<file path="src/rtl/matrix_display_reader_if.sv">
// rtl/matrix_display_reader_if.sv - storage read bus and tx byte stream of the matrix display reader
interface matrix_display_reader_if;
  logic       stor_start_disp;
  logic [3:0] stor_matrix_id;
  logic       stor_read_en;
  logic [7:0] stor_data;
  logic       stor_meta_valid;
  logic [2:0] stor_meta_m;
  logic [2:0] stor_meta_n;
  logic       stor_error;
  logic [7:0] tx_data;
  logic       tx_valid;
  logic       tx_ready;

  modport master (
    output stor_start_disp, stor_matrix_id, stor_read_en, tx_data, tx_valid,
    input  stor_data, stor_meta_valid, stor_meta_m, stor_meta_n, stor_error, tx_ready
  );

  modport slave (
    input  stor_start_disp, stor_matrix_id, stor_read_en, tx_data, tx_valid,
    output stor_data, stor_meta_valid, stor_meta_m, stor_meta_n, stor_error, tx_ready
  );
endinterface

</file>
<file path="src/rtl/matrix_display_reader.sv">
// rtl/matrix_display_reader.sv - fetches one stored matrix and streams it as decimal ASCII text rows
module matrix_display_reader #(
  parameter int         RD_LAT       = 2,
  parameter int         META_TIMEOUT = 15,
  parameter logic [7:0] SEP_CHAR     = 8'h20
) (
  input  logic       clk,
  input  logic       rst_n,
  input  logic       start,
  input  logic [3:0] matrix_id,
  output logic       busy,
  output logic       done,
  output logic       err,
  matrix_display_reader_if.master bus
);
  localparam logic [2:0] S_IDLE      = 3'd0;
  localparam logic [2:0] S_WAIT_META = 3'd1;
  localparam logic [2:0] S_WAIT_DATA = 3'd2;
  localparam logic [2:0] S_CONV      = 3'd3;
  localparam logic [2:0] S_SEND      = 3'd4;
  localparam logic [2:0] S_FETCH     = 3'd5;

  logic [2:0] state_q, state_d;
  logic       busy_q, busy_d, done_q, done_d, err_q, err_d;
  logic       start_disp_q, start_disp_d, read_en_q, read_en_d;
  logic [3:0] id_q, id_d;
  logic [2:0] m_q, m_d, n_q, n_d, row_q, row_d, col_q, col_d;
  logic [3:0] lat_q, lat_d;
  logic [7:0] tmo_q, tmo_d;
  logic [7:0] elem_q, elem_d;
  logic [3:0] h_q, h_d, t_q, t_d, u_q, u_d;
  logic [1:0] ndig_q, ndig_d;
  logic [2:0] bidx_q, bidx_d;
  logic [7:0] tx_data_q, tx_data_d;
  logic       tx_valid_q, tx_valid_d;
  logic       last_col, last_row, meta_bad;
  logic [2:0] nbytes;

  // Byte k of an element: significant digits first, then separator or CR LF.
  function automatic logic [7:0] byte_at(input logic [2:0] k, input logic [1:0] nd,
                                         input logic [3:0] h, input logic [3:0] t,
                                         input logic [3:0] u, input logic last);
    logic [2:0] p;
    logic [3:0] d;
    logic [7:0] b;
    p = k + 3'd3 - {1'b0, nd};
    case (p)
      3'd0:    d = h;
      3'd1:    d = t;
      default: d = u;
    endcase
    if (k < {1'b0, nd}) b = 8'h30 + {4'h0, d};
    else if (last)      b = (k == {1'b0, nd}) ? 8'h0D : 8'h0A;
    else                b = SEP_CHAR;
    return b;
  endfunction

  assign last_col = (col_q == n_q - 3'd1);
  assign last_row = (row_q == m_q - 3'd1);
  assign nbytes   = {1'b0, ndig_q} + (last_col ? 3'd2 : 3'd1);
  assign meta_bad = (bus.stor_meta_m == 3'd0) || (bus.stor_meta_m > 3'd5) ||
                    (bus.stor_meta_n == 3'd0) || (bus.stor_meta_n > 3'd5);

  always_comb begin
    state_d      = state_q;
    busy_d       = busy_q;
    done_d       = 1'b0;
    err_d        = 1'b0;
    start_disp_d = 1'b0;
    read_en_d    = 1'b0;
    id_d         = id_q;
    m_d          = m_q;
    n_d          = n_q;
    row_d        = row_q;
    col_d        = col_q;
    lat_d        = lat_q;
    tmo_d        = tmo_q;
    elem_d       = elem_q;
    h_d          = h_q;
    t_d          = t_q;
    u_d          = u_q;
    ndig_d       = ndig_q;
    bidx_d       = bidx_q;
    tx_data_d    = tx_data_q;
    tx_valid_d   = tx_valid_q;
    case (state_q)
      S_IDLE: begin
        if (start) begin
          id_d         = matrix_id;
          busy_d       = 1'b1;
          start_disp_d = 1'b1;
          tmo_d        = 8'd0;
          state_d      = S_WAIT_META;
        end
      end
      S_WAIT_META: begin
        if (bus.stor_error || (bus.stor_meta_valid && meta_bad)) begin
          err_d   = 1'b1;
          busy_d  = 1'b0;
          state_d = S_IDLE;
        end else if (bus.stor_meta_valid) begin
          m_d     = bus.stor_meta_m;
          n_d     = bus.stor_meta_n;
          row_d   = 3'd0;
          col_d   = 3'd0;
          lat_d   = 4'd1;
          state_d = S_WAIT_DATA;
        end else if (tmo_q == 8'(META_TIMEOUT - 1)) begin
          err_d   = 1'b1;
          busy_d  = 1'b0;
          state_d = S_IDLE;
        end else begin
          tmo_d = tmo_q + 8'd1;
        end
      end
      S_WAIT_DATA: begin
        if (lat_q <= 4'd1) begin
          elem_d  = bus.stor_data;
          state_d = S_CONV;
        end else begin
          lat_d = lat_q - 4'd1;
        end
      end
      S_CONV: begin
        h_d     = 4'(elem_q / 8'd100);
        t_d     = 4'((elem_q / 8'd10) % 8'd10);
        u_d     = 4'(elem_q % 8'd10);
        ndig_d  = (elem_q >= 8'd100) ? 2'd3 : (elem_q >= 8'd10) ? 2'd2 : 2'd1;
        bidx_d  = 3'd0;
        state_d = S_SEND;
      end
      S_SEND: begin
        if (!tx_valid_q) begin
          tx_data_d  = byte_at(bidx_q, ndig_q, h_q, t_q, u_q, last_col);
          tx_valid_d = 1'b1;
        end else if (bus.tx_ready) begin
          if (bidx_q == nbytes - 3'd1) begin
            tx_valid_d = 1'b0;
            read_en_d  = 1'b1;
            state_d    = S_FETCH;
          end else begin
            bidx_d    = bidx_q + 3'd1;
            tx_data_d = byte_at(bidx_q + 3'd1, ndig_q, h_q, t_q, u_q, last_col);
          end
        end
      end
      S_FETCH: begin
        if (last_col && last_row) begin
          done_d  = 1'b1;
          busy_d  = 1'b0;
          state_d = S_IDLE;
        end else begin
          col_d   = last_col ? 3'd0 : col_q + 3'd1;
          row_d   = last_col ? row_q + 3'd1 : row_q;
          lat_d   = 4'(RD_LAT);
          state_d = S_WAIT_DATA;
        end
      end
      default: state_d = S_IDLE;
    endcase
  end

  always_ff @(posedge clk or negedge rst_n) begin
    if (!rst_n) begin
      state_q      <= S_IDLE;
      busy_q       <= 1'b0;
      done_q       <= 1'b0;
      err_q        <= 1'b0;
      start_disp_q <= 1'b0;
      read_en_q    <= 1'b0;
      id_q         <= 4'd0;
      m_q          <= 3'd0;
      n_q          <= 3'd0;
      row_q        <= 3'd0;
      col_q        <= 3'd0;
      lat_q        <= 4'd0;
      tmo_q        <= 8'd0;
      elem_q       <= 8'd0;
      h_q          <= 4'd0;
      t_q          <= 4'd0;
      u_q          <= 4'd0;
      ndig_q       <= 2'd0;
      bidx_q       <= 3'd0;
      tx_data_q    <= 8'd0;
      tx_valid_q   <= 1'b0;
    end else begin
      state_q      <= state_d;
      busy_q       <= busy_d;
      done_q       <= done_d;
      err_q        <= err_d;
      start_disp_q <= start_disp_d;
      read_en_q    <= read_en_d;
      id_q         <= id_d;
      m_q          <= m_d;
      n_q          <= n_d;
      row_q        <= row_d;
      col_q        <= col_d;
      lat_q        <= lat_d;
      tmo_q        <= tmo_d;
      elem_q       <= elem_d;
      h_q          <= h_d;
      t_q          <= t_d;
      u_q          <= u_d;
      ndig_q       <= ndig_d;
      bidx_q       <= bidx_d;
      tx_data_q    <= tx_data_d;
      tx_valid_q   <= tx_valid_d;
    end
  end

  assign busy                = busy_q;
  assign done                = done_q;
  assign err                 = err_q;
  assign bus.stor_start_disp = start_disp_q;
  assign bus.stor_matrix_id  = id_q;
  assign bus.stor_read_en    = read_en_q;
  assign bus.tx_data         = tx_data_q;
  assign bus.tx_valid        = tx_valid_q;
endmodule

</file>
<file path="src/flat_wrapper.sv">
// flat-port wrapper written by rule: the top's interface ports become plain ports
module matrix_display_reader_flat 
#(
  parameter int         RD_LAT       = 2,
  parameter int         META_TIMEOUT = 15,
  parameter logic [7:0] SEP_CHAR     = 8'h20
)
  (clk, rst_n, start, matrix_id, busy, done, err, bus_stor_start_disp, bus_stor_matrix_id, bus_stor_read_en, bus_tx_data, bus_tx_valid, bus_stor_data, bus_stor_meta_valid, bus_stor_meta_m, bus_stor_meta_n, bus_stor_error, bus_tx_ready);
  matrix_display_reader_if bus_i ();
  input  logic clk;
  input  logic rst_n;
  input  logic start;
  input  logic [3:0] matrix_id;
  output logic busy;
  output logic done;
  output logic err;
  output wire logic [$bits(bus_i.stor_start_disp)-1:0] bus_stor_start_disp;
  output wire logic [$bits(bus_i.stor_matrix_id)-1:0] bus_stor_matrix_id;
  output wire logic [$bits(bus_i.stor_read_en)-1:0] bus_stor_read_en;
  output wire logic [$bits(bus_i.tx_data)-1:0] bus_tx_data;
  output wire logic [$bits(bus_i.tx_valid)-1:0] bus_tx_valid;
  input wire logic [$bits(bus_i.stor_data)-1:0] bus_stor_data;
  input wire logic [$bits(bus_i.stor_meta_valid)-1:0] bus_stor_meta_valid;
  input wire logic [$bits(bus_i.stor_meta_m)-1:0] bus_stor_meta_m;
  input wire logic [$bits(bus_i.stor_meta_n)-1:0] bus_stor_meta_n;
  input wire logic [$bits(bus_i.stor_error)-1:0] bus_stor_error;
  input wire logic [$bits(bus_i.tx_ready)-1:0] bus_tx_ready;
  assign bus_stor_start_disp = bus_i.stor_start_disp;
  assign bus_stor_matrix_id = bus_i.stor_matrix_id;
  assign bus_stor_read_en = bus_i.stor_read_en;
  assign bus_tx_data = bus_i.tx_data;
  assign bus_tx_valid = bus_i.tx_valid;
  assign bus_i.stor_data = bus_stor_data;
  assign bus_i.stor_meta_valid = bus_stor_meta_valid;
  assign bus_i.stor_meta_m = bus_stor_meta_m;
  assign bus_i.stor_meta_n = bus_stor_meta_n;
  assign bus_i.stor_error = bus_stor_error;
  assign bus_i.tx_ready = bus_tx_ready;
  matrix_display_reader #(.RD_LAT(RD_LAT), .META_TIMEOUT(META_TIMEOUT), .SEP_CHAR(SEP_CHAR)) u_core (.clk(clk), .rst_n(rst_n), .start(start), .matrix_id(matrix_id), .busy(busy), .done(done), .err(err), .bus(bus_i));
endmodule
</file>
<file path="config.mk">
export PLATFORM = asap7
export DESIGN_NAME = matrix_display_reader_flat
export DESIGN_NICKNAME = d
export VERILOG_FILES = /design/src/rtl/matrix_display_reader_if.sv /design/src/rtl/matrix_display_reader.sv /design/src/flat_wrapper.sv
export SDC_FILE = /design/constraint.sdc
export NUM_CORES = 1
export LEC_CHECK = 0
export BUFFER_PORTS_ARGS = -buffer_cell BUFx2_ASAP7_75t_R
export CAP_MARGIN = 20
export CELL_PAD_IN_SITES_DETAIL_PLACEMENT = 1
export CELL_PAD_IN_SITES_GLOBAL_PLACEMENT = 1
export CORE_MARGIN = 0.5
export CORE_UTILIZATION = 42
export CORNER = TC
export DETAILED_ROUTE_END_ITERATION = 8
export HOLD_SLACK_MARGIN = 2.0
export PLACE_DENSITY_LB_ADDON = 0.15
export SLEW_MARGIN = 10
export SYNTH_ARGS = -nofsm -noshare
export SYNTH_HDL_FRONTEND = slang
export SYNTH_SLANG_ARGS = --single-unit
</file>
<file path="constraint.sdc">
# times in ps, capacitances in fF
create_clock -name clk -period 980 [get_ports clk]
set_input_delay 49 -clock clk [delete_from_list [all_inputs] [get_ports clk]]
set_output_delay 49 -clock clk [all_outputs]
set_load 1 [all_outputs]
</file>
* Word level (Yosys, flattened, before mapping)
Cells that the tools add are included.
Operators by class: reduce and logical (&&, ||, !) cells 27, $lt $le $gt $ge 7, div/mod/pow operators 4, bitwise logic cells 1, multiplexer cells 73, equality and inequality tests 32, $add $sub $neg 15
Operators with widths (number):
- $mux W8 | 11
- $mux W3 | 19
- $mux W4 | 10
- $ne A2 B2 Y1 const B | 11
- $mux W1 | 20
- $reduce_and A5 Y1 | 4
- $pmux W3 S2 | 3
- $pmux W3 S6 | 1
- $mod A8 B4 Y8 const B | 2
- $pmux W4 S2 | 2
- $pmux W8 S2 | 1
- $logic_not A3 Y1 | 5
- $add A6 B4 Y7 const A | 2
- $pmux W4 S3 | 1
- $ne A2 B1 Y1 const B | 5
- $add A3 B1 Y3 const B | 3
- $eq A3 B1 Y1 const B | 3
- $eq A3 B3 Y1 | 3
- $sub A3 B1 Y3 const B | 3
- $add A8 B1 Y8 const B | 1
- $div A8 B4 Y8 const B | 1
- $div A8 B7 Y8 const B | 1
- $eq A8 B4 Y1 const B | 1
- $ge A8 B4 Y1 const B | 1
- other kinds (25) | 45
Word-level totals: output and inout port bits 18, input bits 24, register bits after elaboration 70, logic and storage cells 180

* Logic depth before layout (Yosys ltp)
Gate-level depths: netlist of run 1.
depth after elaboration 15, depth in mapped cells 9, depth with buffers taken out 7

* Worst setup path after synthesis of run 1
Ideal clock, no wire load.
path kind flip-flop to flip-flop, from register u_core.col_q[1], to register u_core.tx_data_q[3], in the netlist u_core.bus.tx_data[3], period minus slack after synthesis 345.4 ps, setup time 19.4 ps, buffers on the path 1, setup slack 634.6 ps, data required time 960.6 ps, stages on the path, launching flop included 9, arrival 326.0 ps, cells stage by stage DFFASRHQNx1 > XOR2x2 > OR3x1 > AO31x2 > OR5x1 > AND4x2 > BUFx6f > AOI22x1 > OA31x2
On the way: longest elaborated chain between the ends 7, elaborated cells between the ends (all ways) 14, classes of those cells add/sub: 2; eq/ne: 3; mux: 8; reduce/logical: 1
Ends and longest elaborated chain:
- from (decl) | RTL line matrix_display_reader.sv:27 | logic [2:0] m_q, m_d, n_q, n_d, row_q, row_d, col_q, col_d;
- from (signal assigned) | RTL line matrix_display_reader.sv:197 | col_q <= col_d;
- $eq A3 B3 Y1 * | RTL line matrix_display_reader.sv:58 | assign last_col = (col_q == n_q - 3'd1);
- $mux W2 | RTL line matrix_display_reader.sv:60 | assign nbytes = {1'b0, ndig_q} + (last_col ? 3'd2 : 3'd1);
- $add A2 B3 Y3 | RTL line matrix_display_reader.sv:60
- $sub A3 B1 Y3 | RTL line matrix_display_reader.sv:137 | if (bidx_q == nbytes - 3'd1) begin
- $eq A3 B3 Y1 | RTL line matrix_display_reader.sv:137
- $ne A2 B2 Y1 (no line)
- $reduce_and A3 Y1 (no line)
- to (signal assigned) | RTL line matrix_display_reader.sv:206 | tx_data_q <= tx_data_d;
- to (decl) | RTL line matrix_display_reader.sv:34 | logic [7:0] tx_data_q, tx_data_d;
Every way passes the cells marked *; elsewhere a longest branch is shown, timed or not. The select of a mux whose other input is x is not followed. A chain may end at the register's enable or synchronous reset.

* Worst setup path after layout of run 1
from register u_core.state_q[0], to register u_core.lat_q[2]
On the way: longest elaborated chain between the ends 3, elaborated cells between the ends (all ways) 10, classes of those cells eq/ne: 7; mux: 1; reduce/logical: 2
Ends and longest elaborated chain:
- from (decl) | RTL line matrix_display_reader.sv:23 | logic [2:0] state_q, state_d;
- from (signal assigned) | RTL line matrix_display_reader.sv:187 | state_q <= state_d;
- $eq A3 B3 Y1, or another cell as far along | RTL line matrix_display_reader.sv:86 | case (state_q)
- $ne A2 B2 Y1 (no line) or $reduce_bool A3 Y1 (tied branches)
- $reduce_and A5 Y1 (no line)
- to (signal assigned) | RTL line matrix_display_reader.sv:198 | lat_q <= lat_d;
- to (decl) | RTL line matrix_display_reader.sv:28 | logic [3:0] lat_q, lat_d;
Parallel ways exist; a longest one is shown, timed or not.

==> results of run 1 <==
[synthesized netlist by cell type (all sizes together) (2+ instances only)]
library cell	number
AND2	34
AND3	37
AND4	16
AND5	2
AO21	40
AO22	3
AO221	17
AO222	2
AO32	5
AOI21	8
AOI211	5
AOI22	6
AOI221	3
BUF	34
DFFASRHQN	66
INV	65
NAND2	41
NOR2	16
NOR3	2
OA21	41
OA211	5
OA31	4
OAI21	11
OR2	4
OR3	17
OR4	18
OR5	6
XNOR2	11
XOR2	6
[stage by stage]
stage	util (%)	area, µm²
after floorplan	-	72.7
final	48.0	78.3
after global routing	48.0	78.3
after global placement	46.5	75.8
after detailed placement	46.5	75.8
after CTS	47.6	77.7
[worst min path at each step]
stage / to / slack (ps) / cells past startpoint
after floorplan: u_core.bidx_q[0] / 28 / 0
after global placement: u_core.t_q[0] / 63 / 1
after detailed placement: u_core.t_q[0] / 64 / 1
after CTS: u_core.elem_q[3] / 3 / 2
after global routing: u_core.err / 2 / 3
final: u_core.err / 8 / 3
[flip-flops by register name, summed over array words and instances, names as in the netlist, 4 cells and up]
register,flops
u_core.bus.stor_matrix_id,4
u_core.bus.tx_data,6
u_core.u_q,4
u_core.lat_q,4
u_core.elem_q,8
u_core.t_q,4
u_core.tmo_q,8
[final cells by class]
cell class              count  area, µm²  share of cell area [%]
flip-flops and latches     66       25.0                    32.0
repair buffers             48       3.51                    4.49
clock inverters             6      0.787                    1.01
multi-input cells         367       39.2                    50.1
inverters                  65       2.86                    3.65
tie cells                  68       2.97                    3.80
well taps                  94       2.74                    3.50
clock buffers              10       1.12                    1.43
[critical path, cell delays in order (launching register included)]
cell         delay (ps)
DFFASRHQNx1          83
INVx1                41
OR5x1               103
OA221x2              58
OA31x2               34
AND3x1               24
XNOR2x2              30
AND2x2               19
[per-layer routing]
metal  GRT usage, %  share of wire, %
M4             2.16               5.9
M7                0                 0
M3             18.5                50
M5             1.75               1.4
M2             22.7                42
M6                0                 0
[cells by family (layout without fill, tap and decap cells)]
| kind of cell | Yosys count | after routing | synth area share, % |
|---|---|---|---|
| other | 2 | 68 | 0.125 |
| DFF | 66 | 66 | 35.8 |
| and+or+nand+nor | 193 | 193 | 25.5 |
| AOI/OAI and AO/OA | 156 | 156 | 26.6 |
| xor gates and xnor gates | 17 | 17 | 3.90 |
| adders and majority gates | 1 | 1 | 0.188 |
| buffers and inverters | 99 | 129 | 7.85 |
[power by group through the flow]
stage / registers [mW] / clock network [mW] / logic [mW]
6_report: 0.179 / 0.0576 / 0.312
5_1_grt: 0.183 / 0.0616 / 0.329
4_1_cts: 0.179 / 0.0590 / 0.313
3_5_place_dp: 0.181 / 0 / 0.312
3_3_place_gp: 0.180 / 0 / 0.308
2_1_floorplan: 0.145 / 0 / 0.313
==> impl_results.md, run 1 <==
* Outcome: completed
* Internal at 0.305 mW
* Clock transition at path regs at 26 ps
* Sequential power share at 32.6%
* RD Place Congestion at 0.541
* Syn-to-layout area delta at 12.1%
* Post-Syn Instances at 534
* FF-to-FF path depth at 7
* DP HPWL at 1.05 mm
* Logic pwr share at 56.9%
* Initial core utilization at 42.8%
* CTS tree: built
* Hold path start: bus_stor_error
* Most frequent cells in the layout: DFFASRHQNx1, TIEHIx1, INVx1
* Yosys warnings at 1
* Setup Crit Path Kind: reg -> reg
* Core area at 163 µm²
* Buffers on Ports at 39
* Slew HR at 34.6%
* Clock power share at 10.5%
* Setup ws final at 569 ps
* FF-to-FF Start: u_core.state_q[0]
* Largest net degree at the start of global routing at 67
* Critical path endpoint category: register
* Antenna Nets Post-Route at 0
* IO Pins at 42
* Non-Filler Instances at 724
* CP max FO at 17
* Netlist cell types at 43
* Filler cell count at 1135
* Final Power at 0.549 mW
* GRT overflow at 0
* Leading area contributor after synthesis: DFFASRHQNx1
* Max Slew Vio Count at 0
* Worst setup endpoint: u_core.lat_q[2]
* Max_cap viols at 0
* Worst VDD drop at 1300 µV
* M4 wire length at 84 µm
* Final min period at 411 ps
* # setup viols final at 0
* Clk root buf: BUFx4
* Average vias per placed instance at 7.20
* TritonCTS Sinks at 66
* Area fraction of the dominant cell type after synthesis at 35.8%
* DR WL/cell at 1.97 µm
* Netlist Area Pre-Place at 69.8 µm²
* DRC violations left at 0
* Crit path launch: u_core.state_q[0]
* DIE HEIGHT at 13.9 µm
* # Post-CTS Setup Buffers at 0
* Psw at 0.243 mW
* Die width at 13.9 µm
* M3 WL post-DR at 720 µm
* Layout Nets at 649
* Clock Path Buffers at 2
* Share of layout cells above drive strength 1 at 28.4%
* Top cells by area, synth: DFFASRHQNx1, OA21x2, NAND2x1
* Clk_skew at 5.58 ps
* Vias in the first global route at 4924
* GRT Total Usage at 9.25%
* Hold Slack at 7.53 ps
* Post-synthesis sequential area ratio at 35.8%
* Peak Freq at 2440 MHz
* CP arrival at 457 ps
* Sw frac at 44.3%
* Die Footprint at 193 µm²
* CTS resizes at 0
* Pre-Repair DR Iteration Count at 4
* H-tree levels at 3
* FFs w/ async S/R, synth at 100%
* FF+latch count, synth at 66
* Synth Flop Type: DFFASRHQNx1
* Average instance area after synthesis at 0.131 µm²
* R2R Path End: u_core.lat_q[2]
* Total wire length at 1.43 mm
* Pre-CTS WS at 575 ps
* Post-Place Cells at 700
* Setup TNS at 0 ps
* Pwr dens at 7010 nW/µm²
* Total CTS buffers at 9
* Setup slack, reg-to-reg at 569 ps
* Worst-Margin Slew at 209 ps
* Hold Buf Count CTS at 0
* Final period utilization at 41.9%
* P_leak at 52.1 nW
* Standard-cell rows at 47
* Worst-Skew Late Latency at 64 ps
* Via count at 5215
* CP Launch Type: register
* First-pass GRT wire length at 2.35 mm
* M2 WL at 602 µm
* ANT cells at 0
* 1st-iter DRT viols at 198
* Hold Path Class: in -> reg
* Worst path required time at 1027 ps
* Fin. Hold Viols at 0
* RSZ-0062 raised after global routing: no
No activity file was read; power rests on OpenSTA's default activity.
==> run 2: changes to the inputs <==
clock period = 360 ps   (was 980 ps; I/O delays follow)
==> run 2 against run 1 <==
Net effect: register-to-register slack lost 560 ps; critical path type unchanged; maximum frequency grew 18%; routed wire length grew 9.1%; critical endpoint is now u_core.state_q[0]; non-clock buffer count grew 68; die area is the same; utilization grew 3.2 points; power grew to 2.8 times the previous value.
==> impl_results.md, run 2 (synthesis gave the netlist of run 1 again) <==
* Most frequent cells in the layout: BUFx2, DFFASRHQNx1, TIEHIx1
* Clk root buf: BUFx4
* Worst path required time at 407 ps (-620 ps)
* Clock transition at path regs at 25 ps (about the same)
* Die width at 13.9 µm (unchanged)
* Clock power share at 9.2% (-1.3 points)
* Total wire length at 1.56 mm (+9.1%)
* # Post-CTS Setup Buffers at 0 (unchanged)
* TritonCTS Sinks at 66 (unchanged)
* Delay-heaviest family, CP: simple AND/OR/NAND/NOR gates
* CP arrival at 396 ps (-61 ps)
* Average vias per placed instance at 7.03 (-2.4%)
* DR WL/cell at 1.97 µm (-0.26%)
* Hold Slack at 6.83 ps (-0.693 ps)
* Final min period at 349 ps (-61.7 ps)
* Worst VDD drop at 3870 µV (+200%)
* GRT overflow at 0 (unchanged)
* Largest net degree at the start of global routing at 35 (-48%)
* CTS tree: built
* Post-Place Cells at 729 (+4.1%)
* Vias in the first global route at 5415 (+10%)
* Setup ws final at 11.1 ps (-558 ps)
* ANT cells at 0 (unchanged)
* Commonest non-fill, non-tap cell in the layout: BUFx2
* Standard-cell rows at 47 (unchanged)
* DP HPWL at 1.13 mm (+7.3%)
* Worst-Skew Late Latency at 63 ps (about the same)
* Pre-CTS WS at 17.6 ps (-557 ps)
* Clk_skew at 4.77 ps (-0.807 ps)
* Psw at 0.681 mW (+180%)
* 1st-iter DRT viols at 120 (-39%)
* Setup Crit Path Kind: reg -> reg
* Hold Path Class: in -> reg
* CP max FO at 10 (-7)
* Clock Path Buffers at 2 (unchanged)
* Via count at 5570 (+6.8%)
* Peak Freq at 2870 MHz (+18%)
* Setup TNS at 0 ps (unchanged)
* Final period utilization at 96.9% (+55 points)
* Fin. Hold Viols at 0 (unchanged)
* Sequential power share at 27.0% (-5.6 points)
* DRC violations left at 0 (unchanged)
* M4 wire length at 87 µm (+3.6%)
* Syn-to-layout area delta at 19.6%
* DIE HEIGHT at 13.9 µm (unchanged)
* Reg area at 25.0 µm² (unchanged)
* Critical path endpoint category: register
* Highest-delay cell along the critical path: DFFASRHQNx1
* Max_cap viols at 0 (unchanged)
* Pre-Repair DR Iteration Count at 4 (unchanged)
* Logic pwr share at 63.9% (+7.0 points)
* Initial core utilization at 42.8% (unchanged)
* Core area at 163 µm² (unchanged)
* Total CTS buffers at 9 (unchanged)
* Crit path cell chain: XOR2x2 -> OR3x1 -> AO31x2 -> OR5x1 -> AND4x2 -> BUFx3 -> NAND2x1 -> OA211x2
* Layout Nets at 717 (+10%)
* Antenna Nets Post-Route at 0 (unchanged)
* CP bufs+invs at 1 (unchanged)
* First-pass GRT wire length at 2.59 mm (+10%)
* Final Power at 1.56 mW (+180%)
* P_leak at 59.4 nW (+14%)
* RD Place Congestion at 0.548 (+1.3%)
* Post-DP Area at 78.6 µm² (+3.7%)
* CP Launch Type: register
* Internal at 0.875 mW (+190%)
* Core Util, Final at 51.2% (+3.2 points)
* M3 WL post-DR at 813 µm (+13%)
* M2 WL at 631 µm (+4.8%)
* Share of layout cells above drive strength 1 at 35.4% (+7.0 points)
* Worst-Margin Slew at 134 ps (-74.9 ps)
* Final instance area at 83.5 µm² (+6.7%)
* RSZ-0062 raised after global routing: yes
* H-tree levels at 3 (unchanged)
* Crit-path max cell delay at 79 ps (-24 ps)
* # setup viols final at 0 (unchanged)
* Max Slew Vio Count at 0 (unchanged)
* IO Pins at 42 (unchanged)
* Outcome: completed
* Pwr dens at 18600 nW/µm² (+170%)
* Sw frac at 43.8% (-0.55 points)
* Filler cell count at 1145 (+0.88%)
* Buffers on Ports at 39 (unchanged)
* Non-Filler Instances at 792 (+9.4%)
* GRT Total Usage at 10.2% (+0.99 points)
* Slew HR at 58.0% (+23 points)
* Die Footprint at 193 µm² (unchanged)
* Area occupied by multi-input gates at 39.2 µm² (unchanged)
run 2: cell types whose count changed in the layout (fill, tap and decap cells not counted), sizes merged:
cell,change
INV,+1
CKINVDC,-1
BUF,+68
run 2: path summary, 6_finish.rpt:
kind	start	endpoint	slack, ps	cells past startpoint
worst min register to register	u_core.t_q[0]	u_core.t_q[0]	64	1
worst max-delay path	u_core.col_q[1]	u_core.state_q[0]	11	8
worst max register to register	u_core.col_q[1]	u_core.state_q[0]	11	8
max in group asynchronous	rst_n	u_core.elem_q[7]	280	5
min in group asynchronous	rst_n	u_core.elem_q[1]	19	5
worst min-delay path	bus_stor_meta_m[1]	u_core.m_q[1]	7	4
run 2: metal layers:
layer / vias to the layer above / GRT usage, % / part of all wire (%)
M7: - / 0 / 0
M6: 0 / 0 / 0
M5: 0 / 2.25 / 1.7
M4: 30 / 2.01 / 5.6
M3: 209 / 21.6 / 52
M2: 3182 / 23.8 / 41
M1: 2149 / - / -
run 2: repair_timing:
action,CTS,global route
hold buffers,46,1
endpoints found under the hold margin,52,1
endpoints found under the setup margin,0,1
gates resized for setup,0,0
run 2: tightest hold or removal path, delay by kind of cell:
family	cells	cell delay [ps]
buf+inv	2	35
compound gates	1	18
simple gates	1	16
run 2: final cells by class:
class                      count  share of cell area (%)
sequential                    66                    30.0
clock inverter                 6                   0.611
timing repair buffer         116                    11.0
tap                           94                    3.28
multi-input combinational    367                    47.0
clock buffer                  10                    1.19
inverter                      65                    3.42
tie                           68                    3.56
run 2: power groups by stage:
stage | Combinational (mW) | Clock (mW) | Sequential [mW]
after floorplan | 0.853 | 0 | 0.396
after global placement | 0.965 | 0 | 0.423
after detailed placement | 0.979 | 0 | 0.425
after CTS | 0.991 | 0.145 | 0.420
after global routing | 1.04 | 0.152 | 0.428
final | 0.994 | 0.143 | 0.419
==> run 3: changes to the inputs <==
==> constraint.sdc (replaced) <==
# times in ps, capacitances in fF
create_clock -name clk -period 360 [get_ports clk]
set_input_delay 54 -clock clk [delete_from_list [all_inputs] [get_ports clk]]
set_output_delay 54 -clock clk [all_outputs]
set_load 1 [all_outputs]
==> run 3 against run 2 <==
Net effect: clock power increased by 20%; highest routed layer unchanged; combinational power down 1%; global-route usage down 0.59 points; largest power group unchanged; largest cell class unchanged.
==> impl_results.md, run 3 (synthesis gave the netlist of run 1 again) <==
* # setup viols final at 0 (unchanged)
* Pwr dens at 19500 nW/µm² (+4.7%)
* Via count at 5326 (-4.4%)
* Crit-path max cell delay at 76 ps (-3 ps)
* M3 Use GR at 19.9% (-1.7 points)
* Final min period at 347 ps (-2.08 ps)
* 1st-iter DRT viols at 119 (-0.83%)
* Average vias per placed instance at 7.11 (+1.1%)
* Highest-delay cell along the critical path: DFFASRHQNx1
* CP max FO at 8 (-2)
* Vias in the first global route at 5087 (-6.1%)
* Syn-to-layout area delta at 15.7%
* GRT overflow at 0 (unchanged)
* DRC violations left at 0 (unchanged)
* Non-Filler Instances at 749 (-5.4%)
* Standard-cell rows at 47 (unchanged)
* Most frequent cells in the layout: DFFASRHQNx1, TIEHIx1, INVx1
* Outcome: completed
* Setup ws final at 13.2 ps (+2.08 ps)
* Initial core utilization at 42.8% (unchanged)
* Crit path launch: u_core.col_q[1]
* Setup TNS at 0 ps (unchanged)
* Max Slew Vio Count at 0 (unchanged)
* RD Place Congestion at 0.569 (+3.8%)
* P_leak at 57.1 nW (-3.9%)
* RSZ-0062 raised after global routing: no
* Worst VDD drop at 4720 µV (+22%)
* Share of layout cells above drive strength 1 at 31.1% (-4.2 points)
* Worst-Skew Late Latency at 65 ps (about the same)
* Total wire length at 1.48 mm (-5.2%)
* Largest net degree at the start of global routing at 35 (unchanged)
* CTS tree: built
* Core area at 163 µm² (unchanged)
* Antenna Nets Post-Route at 0 (unchanged)
* DIE HEIGHT at 13.9 µm (unchanged)
* Clk root buf: BUFx4
* CP arrival at 395 ps (about the same)
* GRT Total Usage at 9.65% (-0.59 points)
* GR peak layer: M2
* Final period utilization at 96.3% (-0.58 points)
* Post-Place Cells at 731 (+0.27%)
* First-pass GRT wire length at 2.43 mm (-6.4%)
* Peak Freq at 2880 MHz (+0.60%)
* Hold Path Class: in -> reg
* Clock transition at path regs at 25 ps (about the same)
* Hold path start: bus_stor_data[7]
* DP HPWL at 1.14 mm (+1.1%)
* Crit path cell chain: XOR2x2 -> OR3x1 -> AO31x2 -> OR5x1 -> AND4x2 -> BUFx3 -> NAND2x1 -> OA211x2
* M2 usage at 22.7% (-1.1 points)
* Hold Slack at 8.35 ps (+1.52 ps)
* DR WL/cell at 1.97 µm (+0.24%)
* Buffers on Ports at 39 (unchanged)
* Critical path endpoint category: register
* CTS resizes at 0 (unchanged)
* Area occupied by multi-input gates at 39.2 µm² (unchanged)
* Final Power at 1.58 mW (+1.3%)
* IO Pins at 42 (unchanged)
* Pre-CTS WS at 10.2 ps (-7.33 ps)
* Clock Path Buffers at 2 (unchanged)
* Die width at 13.9 µm (unchanged)
* Worst path required time at 408 ps (about the same)
* Slew HR at 45.6% (-12 points)
* Max_cap viols at 0 (unchanged)
* TritonCTS Sinks at 66 (unchanged)
* Fin. Hold Viols at 0 (unchanged)
* Filler cell count at 1118 (-2.4%)
* Die Footprint at 193 µm² (unchanged)
* Layout Nets at 674 (-6.0%)
* Clk_skew at 5.36 ps (+0.592 ps)
* GR Layer Usage M4 at 2.34% (+0.33 points)
* FF-to-FF Start: u_core.col_q[1]
* ANT cells at 0 (unchanged)
* Setup Crit Path Kind: reg -> reg
* Pre-Repair DR Iteration Count at 4 (unchanged)
* H-tree levels at 3 (unchanged)
* Total CTS buffers at 9 (unchanged)
* Worst-Margin Slew at 174 ps (+39.6 ps)
* Reg area at 25.0 µm² (unchanged)
* CP Launch Type: register
run 3: cell type report:
class / count / share of cell area [%]
clock inverter: 4 / 0.469
inverter: 65 / 3.54
multi-input combinational: 367 / 48.6
tap: 94 / 3.39
tie: 68 / 3.68
clock buffer: 12 / 1.86
timing repair buffer: 73 / 7.49
sequential: 66 / 31.0
run 3: power breakdown:
part           switching (mW)  internal (mW)  total, mW
clock                  0.0876         0.0835      0.171
sequential             0.0994          0.326      0.425
combinational           0.490          0.490      0.980
run 3: worst max-delay path: cells and delay by family, from the launching register on:
family	cells	cell delay, ps
and+or+nand+nor	4	129
DFF	1	76
AOI/OAI and AO/OA	2	60
xor gates and xnor gates	1	37
buffers and inverters	1	27
run 3: per-stage QoR:
| stage | area, µm² | utilization [%] |
|---|---|---|
| floorplan | 72.7 | - |
| global placement | 78.7 | 48.3 |
| detailed placement | 78.7 | 48.3 |
| CTS | 80.6 | 49.4 |
| global route | 80.8 | 49.5 |
| finish | 80.8 | 49.5 |
run 3: per-layer routing:
| layer | routed length (µm) | vias up |
|---|---|---|
| M1 | - | 2063 |
| M2 | 609 | 3016 |
| M3 | 753 | 220 |
| M4 | 88 | 27 |
| M5 | 26 | 0 |
| M6 | 0 | 0 |
| M7 | 0 | - |
run 3: path summary, 6_finish.rpt:
| path | endpoint | slack, ps | depth (start not counted) |
|---|---|---|---|
| max | u_core.state_q[0] | 13 | 8 |
| min | u_core.elem_q[7] | 8 | 2 |
| max reg2reg | u_core.state_q[0] | 13 | 8 |
| min reg2reg | u_core.t_q[0] | 63 | 1 |
| max in group asynchronous | u_core.tmo_q[2] | 257 | 2 |
| min in group asynchronous | u_core.t_q[2] | 11 | 1 |
run 3: repair_timing:
action,CTS,global route
setup buffers,0,2
hold buffers,0,0
endpoints found under the setup margin,0,1
